This run uses the IHP SG13G2 PDK with a modified .lib file. The gates' delay, capacitance and power values were changed, so the results differ from those of the original IHP SG13G2. The other PDK files (.lef, .gds, wire RC) are unchanged.

===== src/rtl/manual_drive.sv =====
// Manual driving controller: pedal/gear FSM with engine-kill latch, motion
// commands, turn-lamp blinker and a mileage odometer, all on the 1 kHz tick.
module manual_drive #(
  parameter logic [1:0] MANUAL_MODE = 2'b00,
  parameter int         MILE_TICKS  = 1000,
  parameter int         BLINK_HALF  = 500
) (
  input  logic        clk_ms,
  input  logic        rst,
  input  logic [1:0]  global_state,
  input  logic        power,
  input  logic        throttle,
  input  logic        clutch,
  input  logic        brake,
  input  logic        reverse,
  input  logic        turn_left,
  input  logic        turn_right,
  output logic        manual_power,
  output logic [1:0]  drive_state,
  output logic        move_fwd,
  output logic        move_bwd,
  output logic        left_led,
  output logic        right_led,
  output logic [23:0] mileage
);
  localparam int MPW = (MILE_TICKS > 1) ? $clog2(MILE_TICKS) : 1;
  localparam int BPW = (BLINK_HALF > 1) ? $clog2(BLINK_HALF) : 1;

  localparam logic [1:0] NOT_STARTING = 2'b00;
  localparam logic [1:0] STARTING     = 2'b01;
  localparam logic [1:0] MOVING       = 2'b10;

  logic [1:0]     state_q, state_d;
  logic           kill_q, kill_d;
  logic           rev_q;
  logic           mpow_q, mpow_d;
  logic           fwd_q, fwd_d, bwd_q, bwd_d;
  logic           lled_q, lled_d, rled_q, rled_d;
  logic [23:0]    mileage_q, mileage_d;
  logic [MPW-1:0] mpre_q, mpre_d;
  logic [BPW-1:0] bcnt_q, bcnt_d;
  logic           phase_q, phase_d;

  logic enabled, viol;

  assign enabled = (global_state == MANUAL_MODE) && power;

  // A violation is only meaningful while the block is live and not already killed.
  assign viol = enabled && !kill_q &&
                (((state_q == NOT_STARTING) && throttle && !clutch && !brake) ||
                 ((state_q == MOVING) && (reverse != rev_q) && !clutch));

  // State register
  always_ff @(posedge clk_ms) begin
    if (rst) begin
      state_q   <= NOT_STARTING;
      kill_q    <= 1'b0;
      rev_q     <= reverse;
      mpow_q    <= 1'b0;
      fwd_q     <= 1'b0;
      bwd_q     <= 1'b0;
      lled_q    <= 1'b0;
      rled_q    <= 1'b0;
      mileage_q <= '0;
      mpre_q    <= '0;
      bcnt_q    <= '0;
      phase_q   <= 1'b0;
    end else begin
      state_q   <= state_d;
      kill_q    <= kill_d;
      rev_q     <= reverse;
      mpow_q    <= mpow_d;
      fwd_q     <= fwd_d;
      bwd_q     <= bwd_d;
      lled_q    <= lled_d;
      rled_q    <= rled_d;
      mileage_q <= mileage_d;
      mpre_q    <= mpre_d;
      bcnt_q    <= bcnt_d;
      phase_q   <= phase_d;
    end
  end

  // Next-state logic: violation > brake > pedal transitions
  always_comb begin
    state_d = NOT_STARTING;
    if (enabled && !kill_q && !viol && !brake) begin
      case (state_q)
        NOT_STARTING: state_d = (throttle && clutch) ? STARTING : NOT_STARTING;
        STARTING:     state_d = (throttle && !clutch) ? MOVING : STARTING;
        MOVING:       state_d = (!throttle || clutch) ? STARTING : MOVING;
        default:      state_d = NOT_STARTING;
      endcase
    end
  end

  // Output / datapath logic
  always_comb begin
    kill_d    = power && (kill_q || viol);
    mpow_d    = power && !kill_d;
    fwd_d     = (state_d == MOVING) && !reverse;
    bwd_d     = (state_d == MOVING) && reverse;

    mileage_d = mileage_q;
    mpre_d    = mpre_q;
    bcnt_d    = bcnt_q;
    phase_d   = phase_q;
    if (!enabled) begin
      mpre_d  = '0;
      bcnt_d  = '0;
      phase_d = 1'b0;
    end else begin
      // Prescaler only advances in MOVING and otherwise holds its count.
      if (state_q == MOVING) begin
        if (mpre_q == MPW'(MILE_TICKS - 1)) begin
          mpre_d    = '0;
          mileage_d = mileage_q + 24'd1;
        end else begin
          mpre_d = mpre_q + MPW'(1);
        end
      end
      if (bcnt_q == BPW'(BLINK_HALF - 1)) begin
        bcnt_d  = '0;
        phase_d = !phase_q;
      end else begin
        bcnt_d = bcnt_q + BPW'(1);
      end
    end
    lled_d = enabled && turn_left && phase_d;
    rled_d = enabled && turn_right && phase_d;
  end

  assign manual_power = mpow_q;
  assign drive_state  = state_q;
  assign move_fwd     = fwd_q;
  assign move_bwd     = bwd_q;
  assign left_led     = lled_q;
  assign right_led    = rled_q;
  assign mileage      = mileage_q;
endmodule

===== config.mk =====
export PLATFORM = ihp-sg13g2
export DESIGN_NAME = manual_drive
export DESIGN_NICKNAME = d
export VERILOG_FILES = /design/src/rtl/manual_drive.sv
export SDC_FILE = /design/constraint.sdc
export NUM_CORES = 1
export LEC_CHECK = 0
export ABC_AREA = 0
export BUFFER_PORTS_ARGS = -buffer_cell sg13g2_buf_1
export CORE_UTILIZATION = 50
export DETAILED_ROUTE_END_ITERATION = 6
export GPL_ROUTABILITY_DRIVEN = 0
export HOLD_SLACK_MARGIN = 0.02
export LIB_FILES = /design/modified/sg13g2_stdcell_typ_1p20V_25C.lib
export PLACE_DENSITY = 0.83
export SETUP_SLACK_MARGIN = 0.1
export SYNTH_ARGS = -nofsm -noshare
export SYNTH_HDL_FRONTEND = slang
export SYNTH_SLANG_ARGS = --single-unit

===== constraint.sdc =====
create_clock -name clk_ms -period 2.3 [get_ports clk_ms]
set_input_delay 0.46 -clock clk_ms [delete_from_list [all_inputs] [get_ports clk_ms]]
set_output_delay 0.46 -clock clk_ms [all_outputs]
set_load 0.05 [all_outputs]

===== ihp-sg13g2_excerpts/config.mk =====
# Some lines of ihp-sg13g2/config.mk
# The design's config.mk overrides what is set with ?=.
export DONT_USE_CELLS += \
sg13g2_lgcp_1 \
sg13g2_sighold \
sg13g2_slgcp_1 \
sg13g2_dfrbp_2
export IO_PLACER_V ?= Metal2
export IO_PLACER_H ?= Metal3
export MIN_ROUTING_LAYER    ?= Metal2
export MAX_ROUTING_LAYER    ?= Metal5

===== ihp-sg13g2_excerpts/tech.lef =====
# Some lines of ihp-sg13g2/lef/sg13g2_tech.lef
LAYER Metal1
  TYPE ROUTING ;
  DIRECTION HORIZONTAL ;
  PITCH 0.42 ;
  WIDTH 0.16 ;
END Metal1
LAYER Metal2
  TYPE ROUTING ;
  DIRECTION VERTICAL ;
  PITCH 0.48 ;
  WIDTH 0.20 ;
END Metal2
LAYER Metal3
  TYPE ROUTING ;
  DIRECTION HORIZONTAL ;
  PITCH 0.42 ;
  WIDTH 0.20 ;
END Metal3
LAYER Metal4
  TYPE ROUTING ;
  DIRECTION VERTICAL ;
  PITCH 0.48 ;
  WIDTH 0.20 ;
END Metal4
LAYER Metal5
  TYPE ROUTING ;
  DIRECTION HORIZONTAL ;
  PITCH 0.42 ;
  WIDTH 0.20 ;
END Metal5
# Some lines of ihp-sg13g2/lef/sg13g2_stdcell.lef
SITE CoreSite
  CLASS CORE ;
  SIZE 0.48 BY 3.78 ;
END CoreSite

===== ihp-sg13g2_excerpts/setRC.tcl =====
# Some lines of ihp-sg13g2/setRC.tcl
# Resistance in kohm and capacitance in pF, per um of wire. Final timing uses extracted values instead.
set_layer_rc -layer Metal2 -resistance 2.53519E-03 -capacitance 1.69121E-04
set_layer_rc -layer Metal3 -resistance 1.54329E-03 -capacitance 1.82832E-04
set_layer_rc -layer Metal4 -resistance 6.31424E-04 -capacitance 1.66454E-04
set_layer_rc -layer Metal5 -resistance 6.84051E-04 -capacitance 8.57431E-05
set_wire_rc -signal -resistance 2.07259E-03 -capacitance 1.73072E-04
set_wire_rc -clock -resistance 2.48603E-03 -capacitance 1.44812E-04

===== ihp-sg13g2_excerpts/modified/cells.lib =====
/* modified .lib (not the original values) */
/* Excerpt of the modified library that the flow read. Cells: for some kinds of gate, the type with
   the most instances after synthesis of run 1. It also covers part of the worst setup path after
   synthesis of run 1. Some of that path's arcs have their delay table, with only the index points
   near the path's slews and loads. The other tables are samples, cut to their first index points.
   Other cells, attributes and tables are omitted. */
/* /design/modified/sg13g2_stdcell_typ_1p20V_25C.lib (modified) */
library (sg13g2_stdcell_typ_1p20V_25C) {
  delay_model : table_lookup;
  capacitive_load_unit (1,pf);
  leakage_power_unit : "1pW";
  time_unit : "1ns";
  voltage_unit : "1V";
  nom_voltage : 1.2;
  power_lut_template (POWER_7x7ds1) {
    variable_1 : input_transition_time;
    variable_2 : total_output_net_capacitance;
  }
  lu_table_template (TIMING_DELAY_7x7ds1) {
    variable_1 : input_net_transition;
    variable_2 : total_output_net_capacitance;
  }
  power_lut_template (passive_POWER_7x1ds1) {
    variable_1 : input_transition_time;
  }
  cell (sg13g2_a21oi_1) {
    area : 9.072;
    cell_leakage_power : 288.482;
    pin (Y) {
      direction : "output";
      function : "!((A1*A2)+B1)";
      max_capacitance : 0.3;
    }
    pin (A1) {
      direction : "input";
      capacitance : 0.00241114;
    }
    pin (A2) {
      direction : "input";
      capacitance : 0.00243959;
    }
    pin (B1) {
      direction : "input";
      capacitance : 0.00230263;
    }
  }
  cell (sg13g2_a21oi_2) {
    area : 14.5152;
    pin (Y) {
      direction : "output";
      function : "!((A1*A2)+B1)";
      max_capacitance : 0.6;
      timing () {
        related_pin : "A1";
        timing_sense : negative_unate;
        timing_type : combinational;
        cell_fall (TIMING_DELAY_7x7ds1) {
          index_1 ("0.0186, 0.0966");
          index_2 ("0.001, 0.0468");
          values ( \
            "0.032846, 0.121602", \
            "0.0579887, 0.159851" \
          );
        }
      }
    }
    pin (A1) {
      direction : "input";
      capacitance : 0.00465043;
    }
    pin (A2) {
      direction : "input";
      capacitance : 0.00486422;
    }
    pin (B1) {
      direction : "input";
      capacitance : 0.00451209;
    }
  }
  cell (sg13g2_and2_1) {
    area : 9.072;
    cell_leakage_power : 279.348;
    pin (X) {
      direction : "output";
      function : "(A*B)";
      max_capacitance : 0.3;
      timing () {
        related_pin : "A";
        timing_sense : positive_unate;
        timing_type : combinational;
        cell_rise (TIMING_DELAY_7x7ds1) {
          index_1 ("0.0186, 0.0966");
          index_2 ("0.001, 0.0234");
          values ( \
            "0.0716013, 0.145889", \
            "0.106366, 0.181705" \
          );
        }
      }
    }
    pin (A) {
      direction : "input";
      capacitance : 0.00246628;
    }
    pin (B) {
      direction : "input";
      capacitance : 0.00246004;
    }
  }
  cell (sg13g2_buf_1) {
    area : 7.2576;
    cell_leakage_power : 268.07;
    pin (X) {
      direction : "output";
      function : "A";
      max_capacitance : 0.3;
    }
    pin (A) {
      direction : "input";
      capacitance : 0.00235393;
    }
  }
  cell (sg13g2_buf_4) {
    area : 14.5152;
    pin (X) {
      direction : "output";
      function : "A";
      max_capacitance : 1.2;
      timing () {
        related_pin : "A";
        timing_sense : positive_unate;
        timing_type : combinational;
        cell_fall (TIMING_DELAY_7x7ds1) {
          index_1 ("0.0186, 0.0966");
          index_2 ("0.001, 0.0936");
          values ( \
            "0.0493312, 0.10005", \
            "0.0788776, 0.130393" \
          );
        }
      }
    }
    pin (A) {
      direction : "input";
      capacitance : 0.00385024;
    }
  }
  cell (sg13g2_buf_8) {
    area : 23.5872;
    pin (X) {
      direction : "output";
      function : "A";
      max_capacitance : 2.4;
      timing () {
        related_pin : "A";
        timing_sense : positive_unate;
        timing_type : combinational;
        cell_fall (TIMING_DELAY_7x7ds1) {
          index_1 ("0.0186, 0.0966");
          index_2 ("0.001, 0.1872, 0.312");
          values ( \
            "0.0498022, 0.101581, 0.129799", \
            "0.0791564, 0.131891, 0.160156" \
          );
        }
      }
    }
    pin (A) {
      direction : "input";
      capacitance : 0.00890841;
    }
  }
  cell (sg13g2_dfrbpq_1) {
    area : 48.9888;
    cell_leakage_power : 796.405;
    pin (Q) {
      direction : "output";
      function : "IQ";
      max_capacitance : 0.3;
      timing () {
        related_pin : "CLK";
        timing_sense : non_unate;
        timing_type : rising_edge;
        cell_rise (TIMING_DELAY_7x7ds1) {
          index_1 ("0.0186, 0.0966, 0.174");
          index_2 ("0.001, 0.0234");
          values ( \
            "0.165691, 0.234849", \
            "0.205516, 0.275284", \
            "0.232725, 0.302365" \
          );
        }
      }
    }
    pin (CLK) {
      direction : "input";
      capacitance : 0.00193878;
      internal_power () {
        rise_power (passive_POWER_7x1ds1) {
          index_1 ("0.0186, 0.0966, 0.174");
          values ( \
            "0.0130352, 0.0125794, 0.0126105" \
          );
        }
      }
    }
    pin (D) {
      direction : "input";
      capacitance : 0.000993734;
    }
    pin (RESET_B) {
      direction : "input";
      capacitance : 0.00356066;
    }
    ff (IQ,IQN) {
      clear : "RESET_B'";
      clocked_on : "CLK";
      next_state : "D";
    }
  }
  cell (sg13g2_inv_1) {
    area : 5.4432;
    cell_leakage_power : 90.0946;
    pin (Y) {
      direction : "output";
      function : "!(A)";
      max_capacitance : 0.3;
      timing () {
        related_pin : "A";
        timing_sense : negative_unate;
        timing_type : combinational;
        cell_rise (TIMING_DELAY_7x7ds1) {
          index_1 ("0.0186, 0.0966");
          index_2 ("0.001, 0.0234");
          values ( \
            "0.0220042, 0.0908397", \
            "0.0426217, 0.136296" \
          );
        }
      }
    }
    pin (A) {
      direction : "input";
      capacitance : 0.00197854;
    }
  }
  cell (sg13g2_nand3_1) {
    area : 9.072;
    pin (Y) {
      direction : "output";
      function : "!(A*B*C)";
      max_capacitance : 0.3;
      timing () {
        related_pin : "B";
        timing_sense : negative_unate;
        timing_type : combinational;
        cell_fall (TIMING_DELAY_7x7ds1) {
          index_1 ("0.0966, 0.174");
          index_2 ("0.001, 0.0234, 0.039");
          values ( \
            "0.0642337, 0.180683, 0.256393", \
            "0.0781139, 0.206235, 0.283268" \
          );
        }
      }
    }
    pin (A) {
      direction : "input";
      capacitance : 0.00210223;
    }
    pin (B) {
      direction : "input";
      capacitance : 0.00219693;
    }
    pin (C) {
      direction : "input";
      capacitance : 0.00217479;
    }
  }
  cell (sg13g2_nand4_1) {
    area : 10.8864;
    cell_leakage_power : 206.037;
    pin (Y) {
      direction : "output";
      function : "!(A*B*C*D)";
      max_capacitance : 0.3;
    }
    pin (A) {
      direction : "input";
      capacitance : 0.00209585;
    }
    pin (B) {
      direction : "input";
      capacitance : 0.00219755;
    }
    pin (C) {
      direction : "input";
      capacitance : 0.00221122;
    }
    pin (D) {
      direction : "input";
      capacitance : 0.00218952;
    }
  }
  cell (sg13g2_nor2_1) {
    area : 7.2576;
    cell_leakage_power : 238.82;
    pin (Y) {
      direction : "output";
      function : "!(A+B)";
      max_capacitance : 0.3;
      internal_power () {
        related_pin : "B";
        rise_power (POWER_7x7ds1) {
          index_1 ("0.0186, 0.0966, 0.174");
          index_2 ("0.001, 0.0234, 0.039");
          values ( \
            "0.00203968, 0.00242118, 0.00242347", \
            "0.00196351, 0.00218989, 0.00222233", \
            "0.00210421, 0.0021697, 0.00218708" \
          );
        }
      }
    }
    pin (A) {
      direction : "input";
      capacitance : 0.00261498;
    }
    pin (B) {
      direction : "input";
      capacitance : 0.00251039;
    }
  }
  cell (sg13g2_nor4_2) {
    area : 21.7728;
    pin (Y) {
      direction : "output";
      function : "!(A+B+C+D)";
      max_capacitance : 0.6;
      timing () {
        related_pin : "C";
        timing_sense : negative_unate;
        timing_type : combinational;
        cell_rise (TIMING_DELAY_7x7ds1) {
          index_1 ("0.0186, 0.0966");
          index_2 ("0.001, 0.0468");
          values ( \
            "0.0667874, 0.267549", \
            "0.0840705, 0.286619" \
          );
        }
      }
    }
    pin (A) {
      direction : "input";
      capacitance : 0.00495264;
    }
    pin (B) {
      direction : "input";
      capacitance : 0.00491676;
    }
    pin (C) {
      direction : "input";
      capacitance : 0.00487797;
    }
    pin (D) {
      direction : "input";
      capacitance : 0.00475921;
    }
  }
  cell (sg13g2_o21ai_1) {
    area : 9.072;
    cell_leakage_power : 338.129;
    pin (Y) {
      direction : "output";
      function : "!((A1+A2)*B1)";
      max_capacitance : 0.3;
      timing () {
        related_pin : "A1";
        timing_sense : negative_unate;
        timing_type : combinational;
        cell_rise (TIMING_DELAY_7x7ds1) {
          index_1 ("0.0186, 0.0966");
          index_2 ("0.001, 0.0234");
          values ( \
            "0.043447, 0.145358", \
            "0.0619764, 0.166421" \
          );
        }
      }
    }
    pin (A1) {
      direction : "input";
      capacitance : 0.00350641;
    }
    pin (A2) {
      direction : "input";
      capacitance : 0.00347422;
    }
    pin (B1) {
      direction : "input";
      capacitance : 0.00333802;
    }
  }
  cell (sg13g2_or2_2) {
    area : 10.8864;
    pin (X) {
      direction : "output";
      function : "(A+B)";
      max_capacitance : 0.6;
      timing () {
        related_pin : "A";
        timing_sense : positive_unate;
        timing_type : combinational;
        cell_fall (TIMING_DELAY_7x7ds1) {
          index_1 ("0.0186, 0.0966, 0.174");
          index_2 ("0.001, 0.0468");
          values ( \
            "0.0723414, 0.119411", \
            "0.090735, 0.138118", \
            "0.104947, 0.152977" \
          );
        }
      }
    }
    pin (A) {
      direction : "input";
      capacitance : 0.00262802;
    }
    pin (B) {
      direction : "input";
      capacitance : 0.00244348;
    }
  }
  cell (sg13g2_or3_1) {
    area : 12.7008;
    cell_leakage_power : 329.192;
    pin (X) {
      direction : "output";
      function : "(A+B+C)";
      max_capacitance : 0.3;
    }
    pin (A) {
      direction : "input";
      capacitance : 0.00277583;
    }
    pin (B) {
      direction : "input";
      capacitance : 0.00270456;
    }
    pin (C) {
      direction : "input";
      capacitance : 0.0025713;
    }
  }
  cell (sg13g2_tiehi) {
    area : 7.2576;
    cell_leakage_power : 144.004;
    pin (L_HI) {
      direction : "output";
      function : "1";
    }
  }
  cell (sg13g2_xnor2_1) {
    area : 14.5152;
    cell_leakage_power : 555.086;
    pin (Y) {
      direction : "output";
      function : "!(A^B)";
      max_capacitance : 0.3;
      timing () {
        related_pin : "A";
        timing_sense : non_unate;
        timing_type : combinational;
        cell_rise (TIMING_DELAY_7x7ds1) {
          index_1 ("0.0186, 0.0966, 0.174");
          index_2 ("0.001, 0.0234");
          values ( \
            "0.0495005, 0.169638", \
            "0.0745634, 0.198911", \
            "0.090133, 0.224194" \
          );
        }
      }
      internal_power () {
        related_pin : "B";
        rise_power (POWER_7x7ds1) {
          index_1 ("0.0186, 0.0966");
          index_2 ("0.001, 0.0234, 0.039");
          values ( \
            "0.0131252, 0.0130706, 0.0127729", \
            "0.0125688, 0.0128289, 0.0127657" \
          );
        }
      }
    }
    pin (A) {
      direction : "input";
      capacitance : 0.00522826;
    }
    pin (B) {
      direction : "input";
      capacitance : 0.00473213;
    }
  }
}

The following results are with the modified .lib, not the original.
* The excerpt's cells in the synthesized netlist of run 1
Instances and area:
- dfrbpq_1 | count 53, total area 2596.4 um2
- nor2_1 | count 34, total area 246.8 um2
- xnor2_1 | count 22, total area 319.3 um2
- o21ai_1 | count 15, total area 136.1 um2
- nand4_1 | count 13, total area 141.5 um2
- inv_1 | count 13, total area 70.8 um2
- a21oi_1 | count 11, total area 99.8 um2
- nand3_1 | count 11, total area 99.8 um2
- or3_1 | count 9, total area 114.3 um2
- buf_1 | count 6, total area 43.5 um2
- and2_1 | count 5, total area 45.4 um2
- nor4_2 | count 3, total area 65.3 um2
- a21oi_2 | count 3, total area 43.5 um2
- buf_4 | count 2, total area 29.0 um2
- buf_8 | count 1, total area 23.6 um2
- or2_2 | count 1, total area 10.9 um2
- tiehi | count 1, total area 7.3 um2
- types not in the excerpt (18) | count 71, total area 747.5 um2
- total | count 274, total area 4840.8 um2

* Slew, load and delay along the worst setup path after synthesis of run 1
Ideal clock, no wire load.
Launch: kind input to register, input arrival 0.4600 ns
Arcs:
- or2_2 | pins A -> X, edges fall -> fall, input transition 0.0000 ns, fanout 5, load 0.0150 pF, arc delay 0.0823 ns
- nor4_2 | pins C -> Y, edges fall -> rise, input transition 0.0304 ns, fanout 5, load 0.0114 pF, arc delay 0.1150 ns
- nand3_1 | pins B -> Y, edges rise -> fall, input transition 0.1145 ns, fanout 1, load 0.0037 pF, arc delay 0.0817 ns
- buf_4 | pins A -> X, edges fall -> fall, input transition 0.0534 ns, fanout 10, load 0.0348 pF, arc delay 0.0811 ns
- buf_8 | pins A -> X, edges fall -> fall, input transition 0.0331 ns, fanout 10, load 0.0340 pF, arc delay 0.0644 ns
- o21ai_1 | pins A1 -> Y, edges fall -> rise, input transition 0.0226 ns, fanout 1, load 0.0046 pF, arc delay 0.0608 ns
- a21oi_2 | pins A1 -> Y, edges rise -> fall, input transition 0.0614 ns, fanout 1, load 0.0010 pF, arc delay 0.0466 ns
End of the path: arrival time 0.9920 ns, data required time 2.1709 ns, setup slack 1.1789 ns

The following results are with the modified .lib, not the original.
==> PnR_summary.wiki, run 1 <==
{| class="wikitable"
! Metric !! Value
|-
| Run status || complete, no violations
|-
| Sum of negative setup slack || 0 ns
|-
| Worst flop-to-flop path endpoint || mileage[14]
|-
| Clock root buffer || sg13g2_buf_4
|-
| Unrepaired setup endpoints after global routing || no
|-
| Maximum clock rate || between 600 and 700 MHz
|-
| Via count of the first global-routing pass || 2066
|-
| Crit path time final || 1.442 ns
|-
| Metal3 layer wire length in the routed design || 3.219 mm
|-
| Cell with the biggest individual delay on the critical path || sg13g2_dfrbpq_1
|-
| Clock Latency Late Sink || roughly 0.18 ns
|-
| Hpwl dp || approximately 6.1 mm
|-
| Final layout net count || 387
|-
| Worst-case clock buffer depth || 2
|-
| Flop and latch count out of synthesis || 53
|-
| Relative slew slack || around nine tenths
|-
| Worst path arrival time || 1.49 ns
|-
| Port Buffer Count || 41
|-
| Min-Delay Endpoint || bcnt_q[0]
|-
| Cell type with the highest occurrence count on the critical path || sg13g2_buf_1
|-
| Wire length on Metal2 || 4.362 mm
|-
| Vias post-DR || ~2000
|-
| Longest individual stage delay on the worst path || approximately 0.25 ns
|-
| Antenna violations before repair || 0
|-
| Iteration count of the initial detailed-routing pass || 4
|-
| Initial DRC Count || 126
|-
| Max-fanout violation count || 0
|-
| Number of inserted filler cells in the final layout || around 500
|-
| Final hold viol count || 0
|-
| Clock-pin slew on the worst setup and hold paths || approximately 0.03 ns
|-
| Overall routing resource usage || 6.305%
|-
| Placement row count || 25
|-
| Average detailed-routed wire length per instance || about 20 um
|-
| Xor/xnor cell area share of the yosys netlist || a little under a tenth
|-
| Area fraction in compound gates after synthesis || about 6.3%
|-
| Count of cell types in the netlist || 35
|-
| Routed wire length || 7.715 mm
|-
| Vertical extent of the die || 133.4 um
|-
| Max-cap viol count || 0
|-
| Slew at the pin closest to its max-slew limit || 0.2395 ns
|-
| Flop2flop setup slack || about 0.86 ns
|-
| Static leakage || 582.1 nW
|-
| Post-CTS Setup Inserts || 0
|-
| Number of cell instances on the worst register-to-register path || 7
|-
| Cell count after synthesis || 274
|-
| Number of buffers inserted for hold repair after clock tree synthesis || 0
|-
| Power density over the cells || between 300 and 400 nW/um^2
|-
| Fraction of layout cells with a size suffix above 1 || 5.305%
|-
| Post-Layout Inst Area || 5616 um^2
|-
| YS warnings || 1
|-
| Class of the tightest hold or removal check || flop to flop
|-
| Combinational family with the most area after synthesis || simple AND/OR/NAND/NOR gates
|-
| Final worst clock skew || 0.007406 ns
|-
| Area taken by multi-input logic gates || 2054 um^2
|-
| Number of standard cells in the layout, taps in and fillers out || 377
|-
| Routed via count divided by cell count || about 5.5
|-
| CTS Buf Count || 9
|-
| Initial cell density of the core || a little over half
|-
| Total congestion overflow || 0
|-
| Critical path peak fanout || 8
|-
| Total setup violations reported at the end of the flow || 0
|-
| Boundary pin count || 42
|-
| Detail Route Metal4 WL || approximately 130 um
|-
| Worst hold path cell count || 1
|-
| Period Utilization, post-route || between 60% and 70%
|-
| CTS tree || built
|-
| Ordered cell list for the critical path || nand3b_1 > nor4_2 > nand3_1 > buf_1 > buf_1 > or3_1 > a21oi_2
|-
| Required time worst endpoint || 2.35 ns
|-
| Worst path top cell family by delay || simple AND/OR/NAND/NOR gates
|-
| Pin count of the biggest net entering global routing || 9
|-
| Number of antenna diodes || 0
|-
| Die Wd || 133.4 um
|-
| Area of the mapped netlist || between 4000 and 5000 um^2
|-
| Simple-gate share of the synthesized area || 26.87%
|-
| Area growth, synth to finish || 16.00%
|-
| Resize count post-CTS || 0
|-
| Cell Count Post-Placement || approximately 370
|-
| Proportion of synthesized area in mux cells || 0%
|-
| Final count of pins violating max slew || 0
|-
| Path type of the worst setup path || flop to flop
|-
| Critical register-to-register path startpoint || drive_state[1]
|-
| Buffers & Inverters on Critical Path || 2
|-
| Average cell area after synthesis || 17.67 um^2
|-
| Critical Path Sink Type || flop
|-
| Post-synthesis sequential area ratio || 53.64%
|-
| Hold Path Origin || bcnt_q[0]
|-
| Crit path launch type || flop
|-
| Final ANT Viol Nets || 0
|-
| Placed cell area || 5469 um^2
|-
| Drt drc || 0
|-
| Area of the core || 9253 um^2
|-
| Num tapcells || 0
|-
| DIE AREA || 17790 um^2
|-
| Maximum vdd drop || 2062 uV
|-
| Sink Count || 53
|-
| First-pass GRT wire length || 12.63 mm
|-
| Total number of H-tree levels || 3
|-
| FF/Latch Area || around 2600 um^2
|}
-- how the worst max path moves through the flow --
| stage | end | startpoint | cells after the start | slack [ns] |
|---|---|---|---|---|
| floorplan | mileage[21] | global_state[0] | 7 | 1.18 |
| global placement | mileage[13] | global_state[0] | 8 | 0.85 |
| detailed placement | mileage[14] | global_state[0] | 8 | 0.78 |
| CTS | mileage[14] | drive_state[1] | 7 | 0.88 |
| global route | mileage[11] | drive_state[1] | 7 | 0.74 |
| finish | mileage[14] | drive_state[1] | 7 | 0.86 |
-- cell usage after synthesis (all sizes together) --
| cell | n | area, um^2 |
|---|---|---|
| buf | 10 | 105.2 |
| nand4 | 13 | 141.5 |
| a22oi | 1 | 10.85 |
| a21oi | 14 | 143.3 |
| nor2 | 35 | 257.6 |
| or3 | 9 | 114.3 |
| and3 | 1 | 12.70 |
| inv | 14 | 78.02 |
| nor3 | 10 | 97.98 |
| xor2 | 9 | 130.6 |
| and2 | 5 | 45.36 |
| nand2 | 12 | 87.09 |
| dfrbpq | 53 | 2596 |
| nand3b | 3 | 38.10 |
| nand3 | 11 | 99.79 |
| xnor2 | 22 | 319.3 |
| and4 | 2 | 29.03 |
| or2 | 7 | 65.32 |
| nor4 | 11 | 152.4 |
| o21ai | 15 | 136.1 |
| tiehi | 1 | 7.258 |
| a21o | 1 | 12.70 |
| or4 | 4 | 59.88 |
| nor2b | 9 | 81.65 |
| nand2b | 2 | 18.14 |
-- area by class of cell --
type,count,area share [%]
Inverter,14,1.389
Clock inverter,3,0.2908
Multi-Input combinational cell,196,36.58
Tie cell,53,6.850
Sequential cell,53,46.24
Clock buffer,9,2.326
Timing Repair Buffer,49,6.333
-- power by group --
group,switching (mW),internal [mW],total [mW]
clock,0.169,0.179,0.348
combinational,0.0207,0.00955,0.0303
sequential,0.000801,1.47,1.47
total,0.190,1.66,1.85
-- cell families (layout without fill, tap and decap cells) --
logic type	count (synthesis)	after routing
other	1	53
AOI/OAI and AO/OA	31	31
buffers and inverters	24	75
and+or+nand+nor	134	134
DFF	53	53
xor gates and xnor gates	31	31
-- state kept, by name, summed over array words and instances (netlist names) --
| name | count |
|---|---|
| mileage | 24 |
| mpre_q | 10 |
| bcnt_q | 9 |
| drive_state | 2 |
| kill_q | 1 |
| left_led | 1 |
| manual_power | 1 |
| move_bwd | 1 |
| move_fwd | 1 |
| phase_q | 1 |
| rev_q | 1 |
| right_led | 1 |
-- layer usage --
| metal | GRT usage (%) | vias to the layer above | part of all wire (%) |
|---|---|---|---|
| Metal2 | 16.79 | 898 | 57 |
| Metal4 | 0.07945 | 0 | 1.7 |
| Metal3 | 9.282 | 28 | 42 |
| Metal1 | - | 1135 | - |
| Metal5 | 0 | - | 0 |
-- stage by stage --
stage               power [mW]  hold WS, ns  setup slack, ns  utilization [%]
global placement         1.517       0.2794           0.8453            59.10
CTS                      1.862       0.2904           0.8819            60.69
floorplan                1.507       0.2611            1.179                -
finish                   1.852       0.2923           0.8575            60.69
detailed placement       1.518       0.2801           0.7784            59.10
global route             1.898       0.3105           0.7367            60.69
-- cells in the final DEF (no fill, tap or decap), types with 8 or more instances in the layout --
master / instances
sg13g2_a21oi_1: 11
sg13g2_buf_1: 49
sg13g2_buf_4: 9
sg13g2_dfrbpq_1: 53
sg13g2_inv_1: 16
sg13g2_nand2_1: 12
sg13g2_nand3_1: 11
sg13g2_nand4_1: 13
sg13g2_nor2_1: 34
sg13g2_nor2b_1: 9
sg13g2_nor3_1: 9
sg13g2_nor4_1: 8
sg13g2_o21ai_1: 15
sg13g2_or3_1: 9
sg13g2_tiehi: 53
sg13g2_xnor2_1: 22
sg13g2_xor2_1: 9
(Power assumes the default switching activity.)
==> inputs of run 2 (changes only) <==
clock period = 1.4 ns   (was 2.3 ns; I/O delays follow)
The following results are with the modified .lib, not the original.
==> run 2 against run 1 <==
Net effect: clock-buffer cell count unchanged; largest cell class unchanged; critical path depth fell by 1; clock skew decreased by 0.0030 ns; combinational power up 66%; largest power group unchanged; clock power grew 61%; sequential share of layout area is 0.12 points lower; sequential power is 65% higher.
==> PnR_summary.wiki, run 2 (synthesis gave the netlist of run 1 again) <==
{| class="wikitable"
! Metric !! Value
|-
| Overall routing resource usage || 6.529% (+0.22 points)
|-
| Die Wd || 133.4 um (unchanged)
|-
| Detail Route Metal4 WL || 247 um (+86%)
|-
| Critical register-to-register path startpoint || drive_state[1]
|-
| Pin count of the biggest net entering global routing || 9 (unchanged)
|-
| Maximum vdd drop || 3621 uV (+76%)
|-
| Required time worst endpoint || 1.45 ns (-0.90 ns)
|-
| Relative slew slack || 90.86% (+0.41 points)
|-
| Min-Delay Endpoint || rev_q
|-
| CTS Buf Count || 9 (unchanged)
|-
| Drt drc || 0 (unchanged)
|-
| Power density over the cells || 538.7 nW/um^2 (+63%)
|-
| Slew at the pin closest to its max-slew limit || 0.2292 ns (-0.01027 ns)
|-
| Sink Count || 53 (unchanged)
|-
| Critical path peak fanout || 8 (unchanged)
|-
| Total number of H-tree levels || 3 (unchanged)
|-
| Run status || complete, no violations
|-
| Final worst clock skew || 0.004377 ns (-0.003029 ns)
|-
| Clock root buffer || sg13g2_buf_4
|-
| Static leakage || 583.6 nW (+0.26%)
|-
| Worst-case clock buffer depth || 2 (unchanged)
|-
| Total congestion overflow || 0 (unchanged)
|-
| Max-cap viol count || 0 (unchanged)
|-
| Final layout net count || 389 (+0.52%)
|-
| Area growth, synth to finish || 16.30%
|-
| Minimum setup slack after placement || 0.2807 ns (-0.4977 ns)
|-
| Worst hold path cell count || 1 (unchanged)
|-
| Maximum clock rate || 887.0 MHz (+28%)
|-
| Via count of the first global-routing pass || 2201 (+6.5%)
|-
| Final ANT Viol Nets || 0 (unchanged)
|-
| Sum of negative setup slack || 0 ns (unchanged)
|-
| Metal3 layer wire length in the routed design || 3.282 mm (+2.0%)
|-
| Initial cell density of the core || 52.31% (unchanged)
|-
| Boundary pin count || 42 (unchanged)
|-
| Total setup violations reported at the end of the flow || 0 (unchanged)
|-
| CTS tree || built
|-
| Routed via count divided by cell count || 5.599 (+2.4%)
|-
| Port Buffer Count || 41 (unchanged)
|-
| Flop2flop setup slack || 0.27 ns (-0.58 ns)
|-
| Class of the tightest hold or removal check || input pin to flop
|-
| First-pass GRT wire length || 13.28 mm (+5.2%)
|-
| Clock-pin slew on the worst setup and hold paths || 0.04 ns (about the same)
|-
| Highest-count cells in the layout ignoring fill and taps || sg13g2_dfrbpq_1, sg13g2_tiehi, sg13g2_buf_1, sg13g2_nor2_1, sg13g2_xnor2_1
|-
| Period Utilization, post-route || 80.53% (+18 points)
|-
| Resize count post-CTS || 0 (unchanged)
|-
| Critical Path Sink Type || flop
|-
| Num tapcells || 0 (unchanged)
|-
| Antenna violations before repair || 0 (unchanged)
|-
| Vias post-DR || 2122 (+3.0%)
|-
| Number of buffers inserted for hold repair after clock tree synthesis || 0 (unchanged)
|-
| Number of flip-flops under the largest register name || 24 (unchanged)
|-
| Area of the core || 9253 um^2 (unchanged)
|-
| Hold Path Origin || reverse
|-
| Fraction of layout cells with a size suffix above 1 || 5.277% (-0.028 points)
|-
| Initial DRC Count || 145 (+15%)
|-
| Highest metal layer with signal wires || Metal4
|-
| Vertical extent of the die || 133.4 um (unchanged)
|-
| Worst Slack Setup Final || 0.2726 ns (-0.5849 ns)
|-
| Worst flop-to-flop path endpoint || mileage[21]
|-
| DIE AREA || 17790 um^2 (unchanged)
|-
| Crit path time final || 1.127 ns (-0.3151 ns)
|-
| Crit path launch type || flop
|-
| Number of antenna diodes || 0 (unchanged)
|-
| Wire length on Metal2 || 4.410 mm (+1.1%)
|-
| Path type of the worst setup path || flop to flop
|-
| Max-fanout violation count || 0 (unchanged)
|-
| Average detailed-routed wire length per instance || 20.95 um (+2.4%)
|-
| Number of cell instances on the worst register-to-register path || 6 (-1)
|-
| Worst path arrival time || 1.17 ns (-0.32 ns)
|-
| Post-CTS Setup Inserts || 0 (unchanged)
|-
| Final hold viol count || 0 (unchanged)
|-
| Number of inserted filler cells in the final layout || 492 (-1.4%)
|-
| Final count of pins violating max slew || 0 (unchanged)
|-
| Routed wire length || 7.940 mm (+2.9%)
|-
| Placement row count || 25 (unchanged)
|-
| Clock Latency Late Sink || 0.18 ns (about the same)
|-
| Unrepaired setup endpoints after global routing || no
|-
| Hpwl dp || 6.346 mm (+4.3%)
|-
| Iteration count of the initial detailed-routing pass || 4 (unchanged)
|}
run 2: changes by cell type in the layout (fill, tap and decap cells not counted), sizes merged:
cell,previous run,this run
buf,58,60
run 2: routing by layer:
layer   global-route usage, %  vias to the layer above
Metal5                      0                        -
Metal1                      -                     1142
Metal3                  9.483                       50
Metal4                 0.1854                        0
Metal2                  17.45                      930
run 2: worst max path at each step:
stage / from / to
after floorplan: drive_state[1] / mileage[21]
after global placement: global_state[0] / mileage[22]
after detailed placement: global_state[0] / mileage[23]
after CTS: drive_state[1] / mileage[13]
after global routing: mileage[12] / mileage[18]
final: drive_state[1] / mileage[21]
run 2: critical path: stages (launching register included):
cell and delay (ns):
sg13g2_dfrbpq_1 0.25, sg13g2_nand3b_1 0.17, sg13g2_nor4_2 0.14, sg13g2_nand3_1 0.15
sg13g2_buf_1 0.13, sg13g2_or3_1 0.10, sg13g2_a21oi_2 0.05
run 2: stage by stage:
stage	cells	total power, mW	area, um^2	util, %	hold WS, ns
floorplan	326	2.476	5218	-	0.2611
global placement	367	2.493	5483	59.25	0.2756
detailed placement	367	2.494	5483	59.25	0.2907
CTS	379	3.046	5630	60.84	0.2111
global route	379	3.117	5630	60.84	0.2145
finish	379	3.033	5630	60.84	0.2158
run 2: area by class of cell:
class                      count  area [um^2]  area share, %
tie                           53        384.7          6.832
multi-input combinational    196         2054          36.48
sequential                    53         2596          46.12
clock inverter                 3        16.33         0.2900
timing repair buffer          51        370.1          6.574
clock buffer                   9        130.6          2.320
inverter                      14        78.02          1.386
run 2: where the power goes:
group          internal [mW]  switching, mW
Clock                  0.294          0.266
Combinational         0.0157         0.0346
Sequential              2.42        0.00152
Total                   2.73          0.302
==> inputs of run 3 (changes only) <==
ABC_AREA = 1   (was 0)
clock period = 1.16 ns   (was 1.4 ns; I/O delays follow)
The following results are with the modified .lib, not the original.
==> run 3 against run 2 <==
Net effect: non-clock buffer count fell by 2; wire length shrank 11%; sequential share of layout area up 1.8 points; final area down 3.4%; setup slack worse by 0.095 ns; critical path depth up 3; clock-buffer cell count stayed put; clock skew shrank 0.00088 ns.
==> PnR_summary.wiki, run 3 <==
{| class="wikitable"
! Metric !! Value
|-
| Routed wire length || 7.073 mm (-11%)
|-
| Detail Route Metal4 WL || 61 um (-75%)
|-
| Iteration count of the initial detailed-routing pass || 4 (unchanged)
|-
| Most instantiated cells after synthesis || sg13g2_nor2_1, sg13g2_dfrbpq_1, sg13g2_nor3_1
|-
| Max-cap viol count || 0 (unchanged)
|-
| Total congestion overflow || 0 (unchanged)
|-
| Worst flop-to-flop path endpoint || mileage[23]
|-
| Dominant cell by count in the synthesized netlist || sg13g2_nor2_1
|-
| Final worst clock skew || 0.003501 ns (-0.0008762 ns)
|-
| Routed via count divided by cell count || 4.878 (-13%)
|-
| Clock-pin slew on the worst setup and hold paths || 0.03 ns (about the same)
|-
| Most common cell after layout, fill and taps aside || sg13g2_nor2_1
|-
| Total number of H-tree levels || 3 (unchanged)
|-
| Internal portion of total power || 3.296 mW (+21%)
|-
| Maximum vdd drop || 5660 uV (+56%)
|-
| Antenna violations before repair || 0 (unchanged)
|-
| Number of cell instances on the worst register-to-register path || 9 (+3)
|-
| Hpwl dp || 5.780 mm (-8.9%)
|-
| Cell count after synthesis || 293 (+6.9%)
|-
| Port Buffer Count || 41 (unchanged)
|-
| Worst-case clock buffer depth || 2 (unchanged)
|-
| Placement row count || 24 (-4.0%)
|-
| Boundary pin count || 42 (unchanged)
|-
| Cell type with the highest occurrence count on the critical path || sg13g2_nor2b_2
|-
| Class of the tightest hold or removal check || input pin to flop
|-
| Top post-synthesis cells by area || sg13g2_dfrbpq_1, sg13g2_nor2_1, sg13g2_nor3_1
|-
| Area growth, synth to finish || 19.07%
|-
| Flop and latch count out of synthesis || 53 (unchanged)
|-
| Number of antenna diodes || 0 (unchanged)
|-
| Longest individual stage delay on the worst path || 0.21 ns (-0.04 ns)
|-
| Initial DRC Count || 95 (-34%)
|-
| Fraction of layout cells with a size suffix above 1 || 8.685% (+3.4 points)
|-
| Clock Latency Late Sink || 0.17 ns (about the same)
|-
| Portion of total power attributed to sequential cells || 80.1% (+0.2 points)
|-
| Final count of pins violating max slew || 0 (unchanged)
|-
| YS warnings || 1 (unchanged)
|-
| Critical register-to-register path startpoint || drive_state[1]
|-
| Number of flip-flops under the largest register name || 24 (unchanged)
|-
| Crit path launch type || flop
|-
| Crit path from || drive_state[1]
|-
| Final layout net count || 413 (+6.2%)
|-
| CTS Buf Count || 9 (unchanged)
|-
| Num tapcells || 0 (unchanged)
|-
| Clock root buffer || sg13g2_buf_4
|-
| Max-fanout violation count || 0 (unchanged)
|-
| Wire length on Metal2 || 4.090 mm (-7.3%)
|-
| Unrepaired setup endpoints after global routing || yes
|-
| Vertical extent of the die || 130.6 um (-2.1%)
|-
| Area of the mapped netlist || 4567 um^2 (-5.7%)
|-
| Final ANT Viol Nets || 0 (unchanged)
|-
| Ordered cell list for the critical path || nor2b_2 > nand2_2 > nor3_2 > nand3_1 > nor2b_2 > nand3_1 > nand2_1 > nand2_2 > nor2b_2
|-
| Main synth FF type || sg13g2_dfrbpq_1
|-
| Power density over the cells || 671.1 nW/um^2 (+25%)
|-
| Cell with the biggest individual delay on the critical path || sg13g2_dfrbpq_2
|-
| Relative slew slack || 92.52% (+1.7 points)
|-
| Average detailed-routed wire length per instance || 17.55 um (-16%)
|-
| Sum of negative setup slack || 0 ns (unchanged)
|-
| Overall routing resource usage || 5.873% (-0.66 points)
|-
| Biggest area consumer among synthesized cells || sg13g2_dfrbpq_1
|-
| Maximum clock rate || 1018 MHz (+15%)
|-
| Hold Slack || 0.1635 ns (-0.05233 ns)
|-
| Area of the core || 8622 um^2 (-6.8%)
|-
| Static leakage || 512.8 nW (-12%)
|-
| Count of cell types in the netlist || 25 (-29%)
|-
| Period Utilization, post-route || 84.71% (+4.2 points)
|-
| CTS tree || built
|-
| Drt drc || 0 (unchanged)
|-
| Flop2flop setup slack || 0.18 ns (-0.10 ns)
|-
| Run status || complete, no violations
|-
| Via count of the first global-routing pass || 2011 (-8.6%)
|-
| Vias post-DR || 1966 (-7.4%)
|-
| Final hold viol count || 0 (unchanged)
|-
| Pin count of the biggest net entering global routing || 9 (unchanged)
|-
| Sink Count || 53 (unchanged)
|-
| Number of inserted filler cells in the final layout || 463 (-5.9%)
|-
| Die Wd || 130.6 um (-2.1%)
|-
| First-pass GRT wire length || 11.43 mm (-14%)
|-
| Path type of the worst setup path || flop to flop
|-
| Net switching share of the total power || 9.656% (-0.31 points)
|-
| Worst path arrival time || 1.03 ns (-0.14 ns)
|-
| Gate power share || 1.7% (about the same)
|-
| Highest-count cells in the layout ignoring fill and taps || sg13g2_nor2_1, sg13g2_tiehi, sg13g2_buf_1, sg13g2_dfrbpq_1, sg13g2_inv_1
|-
| CP endpoint || mileage[23]
|-
| Slew at the pin closest to its max-slew limit || 0.1876 ns (-0.04165 ns)
|-
| Post-synthesis sequential area ratio || 56.85% (+3.2 points)
|-
| Initial cell density of the core || 52.97% (+0.65 points)
|-
| Fraction of synthesized cell area taken by the top area cell type || 56.85% (+3.2 points)
|-
| DIE AREA || 17050 um^2 (-4.2%)
|-
| Average cell area after synthesis || 15.59 um^2 (-12%)
|-
| Critical path peak fanout || 6 (-2)
|-
| Metal3 layer wire length in the routed design || 2.922 mm (-11%)
|-
| Required time worst endpoint || 1.21 ns (-0.24 ns)
|-
| Clk pwr share || 18.2% (-0.3 points)
|-
| Total setup violations reported at the end of the flow || 0 (unchanged)
|-
| Critical Path Sink Type || flop
|-
| Crit path time final || 0.9827 ns (-0.1447 ns)
|-
| Switching power total || 0.3524 mW (+17%)
|}
-- run 3: how the worst min path moves through the flow --
stage | start | endpoint | depth (start not counted)
6_report | reverse | rev_q | 1
5_1_grt | turn_right | right_led | 2
4_1_cts | reverse | rev_q | 1
3_5_place_dp | bcnt_q[0] | bcnt_q[0] | 1
3_3_place_gp | bcnt_q[0] | bcnt_q[0] | 1
2_1_floorplan | bcnt_q[0] | bcnt_q[0] | 1
-- run 3: per-stage QoR --
| step | area [um^2] | power [mW] | util [%] | instances | worst slack, ns |
|---|---|---|---|---|---|
| after floorplan | 4944 | 2.992 | - | 345 | 0.1033 |
| after global routing | 5438 | 3.750 | 63.07 | 403 | 0.09348 |
| after CTS | 5396 | 3.672 | 62.58 | 400 | 0.1336 |
| final | 5438 | 3.649 | 63.07 | 403 | 0.1773 |
| after detailed placement | 5249 | 3.009 | 60.88 | 388 | 0.1177 |
| after global placement | 5249 | 3.009 | 60.88 | 388 | 0.1705 |
-- run 3: power groups by stage --
stage / clock [mW] / sequential (mW) / combinational (mW)
2_1_floorplan: 0 / 2.95 / 0.0368
3_3_place_gp: 0 / 2.95 / 0.0577
3_5_place_dp: 0 / 2.95 / 0.0578
4_1_cts: 0.692 / 2.92 / 0.0582
5_1_grt: 0.760 / 2.92 / 0.0707
6_report: 0.665 / 2.92 / 0.0604
-- run 3: timing repair --
action                                 4_1_cts  5_1_grt
resized for setup                            0        7
hold buffers                                 0        0
setup buffers                                0        3
setup endpoints to repair                    0       15
endpoints found under the hold margin        0        0
-- run 3: metal layers --
layer	part of all wire (%)	GRT usage, %
Metal5	0	0
Metal4	0.86	0
Metal3	41	9.145
Metal2	58	15.10
-- run 3: logic make-up after synthesis --
logic type             Yosys count  share of synthesized area, %
other                            1                        0.1589
flip-flops                      53                         56.85
AND/OR/NAND/NOR                182                         34.21
AO/OA/AOI/OAI                   12                         2.503
buffers and inverters           42                         5.324
XOR/XNOR                         3                        0.9535
-- run 3: layout make-up --
class	instances	area (um^2)	share of cell area (%)
Clock buffer	9	130.6	2.402
Clock inverter	3	16.33	0.3003
Inverter	39	214.1	3.937
Multi-Input combinational cell	197	1731	31.83
Sequential cell	53	2605	47.91
Tie cell	53	384.7	7.074
Timing Repair Buffer	49	355.6	6.540
-- run 3: worst max-delay path, delay by kind of cell (launching register included) --
kind          cells  cell delay (ns)
flops             1             0.21
simple gates      9             0.65
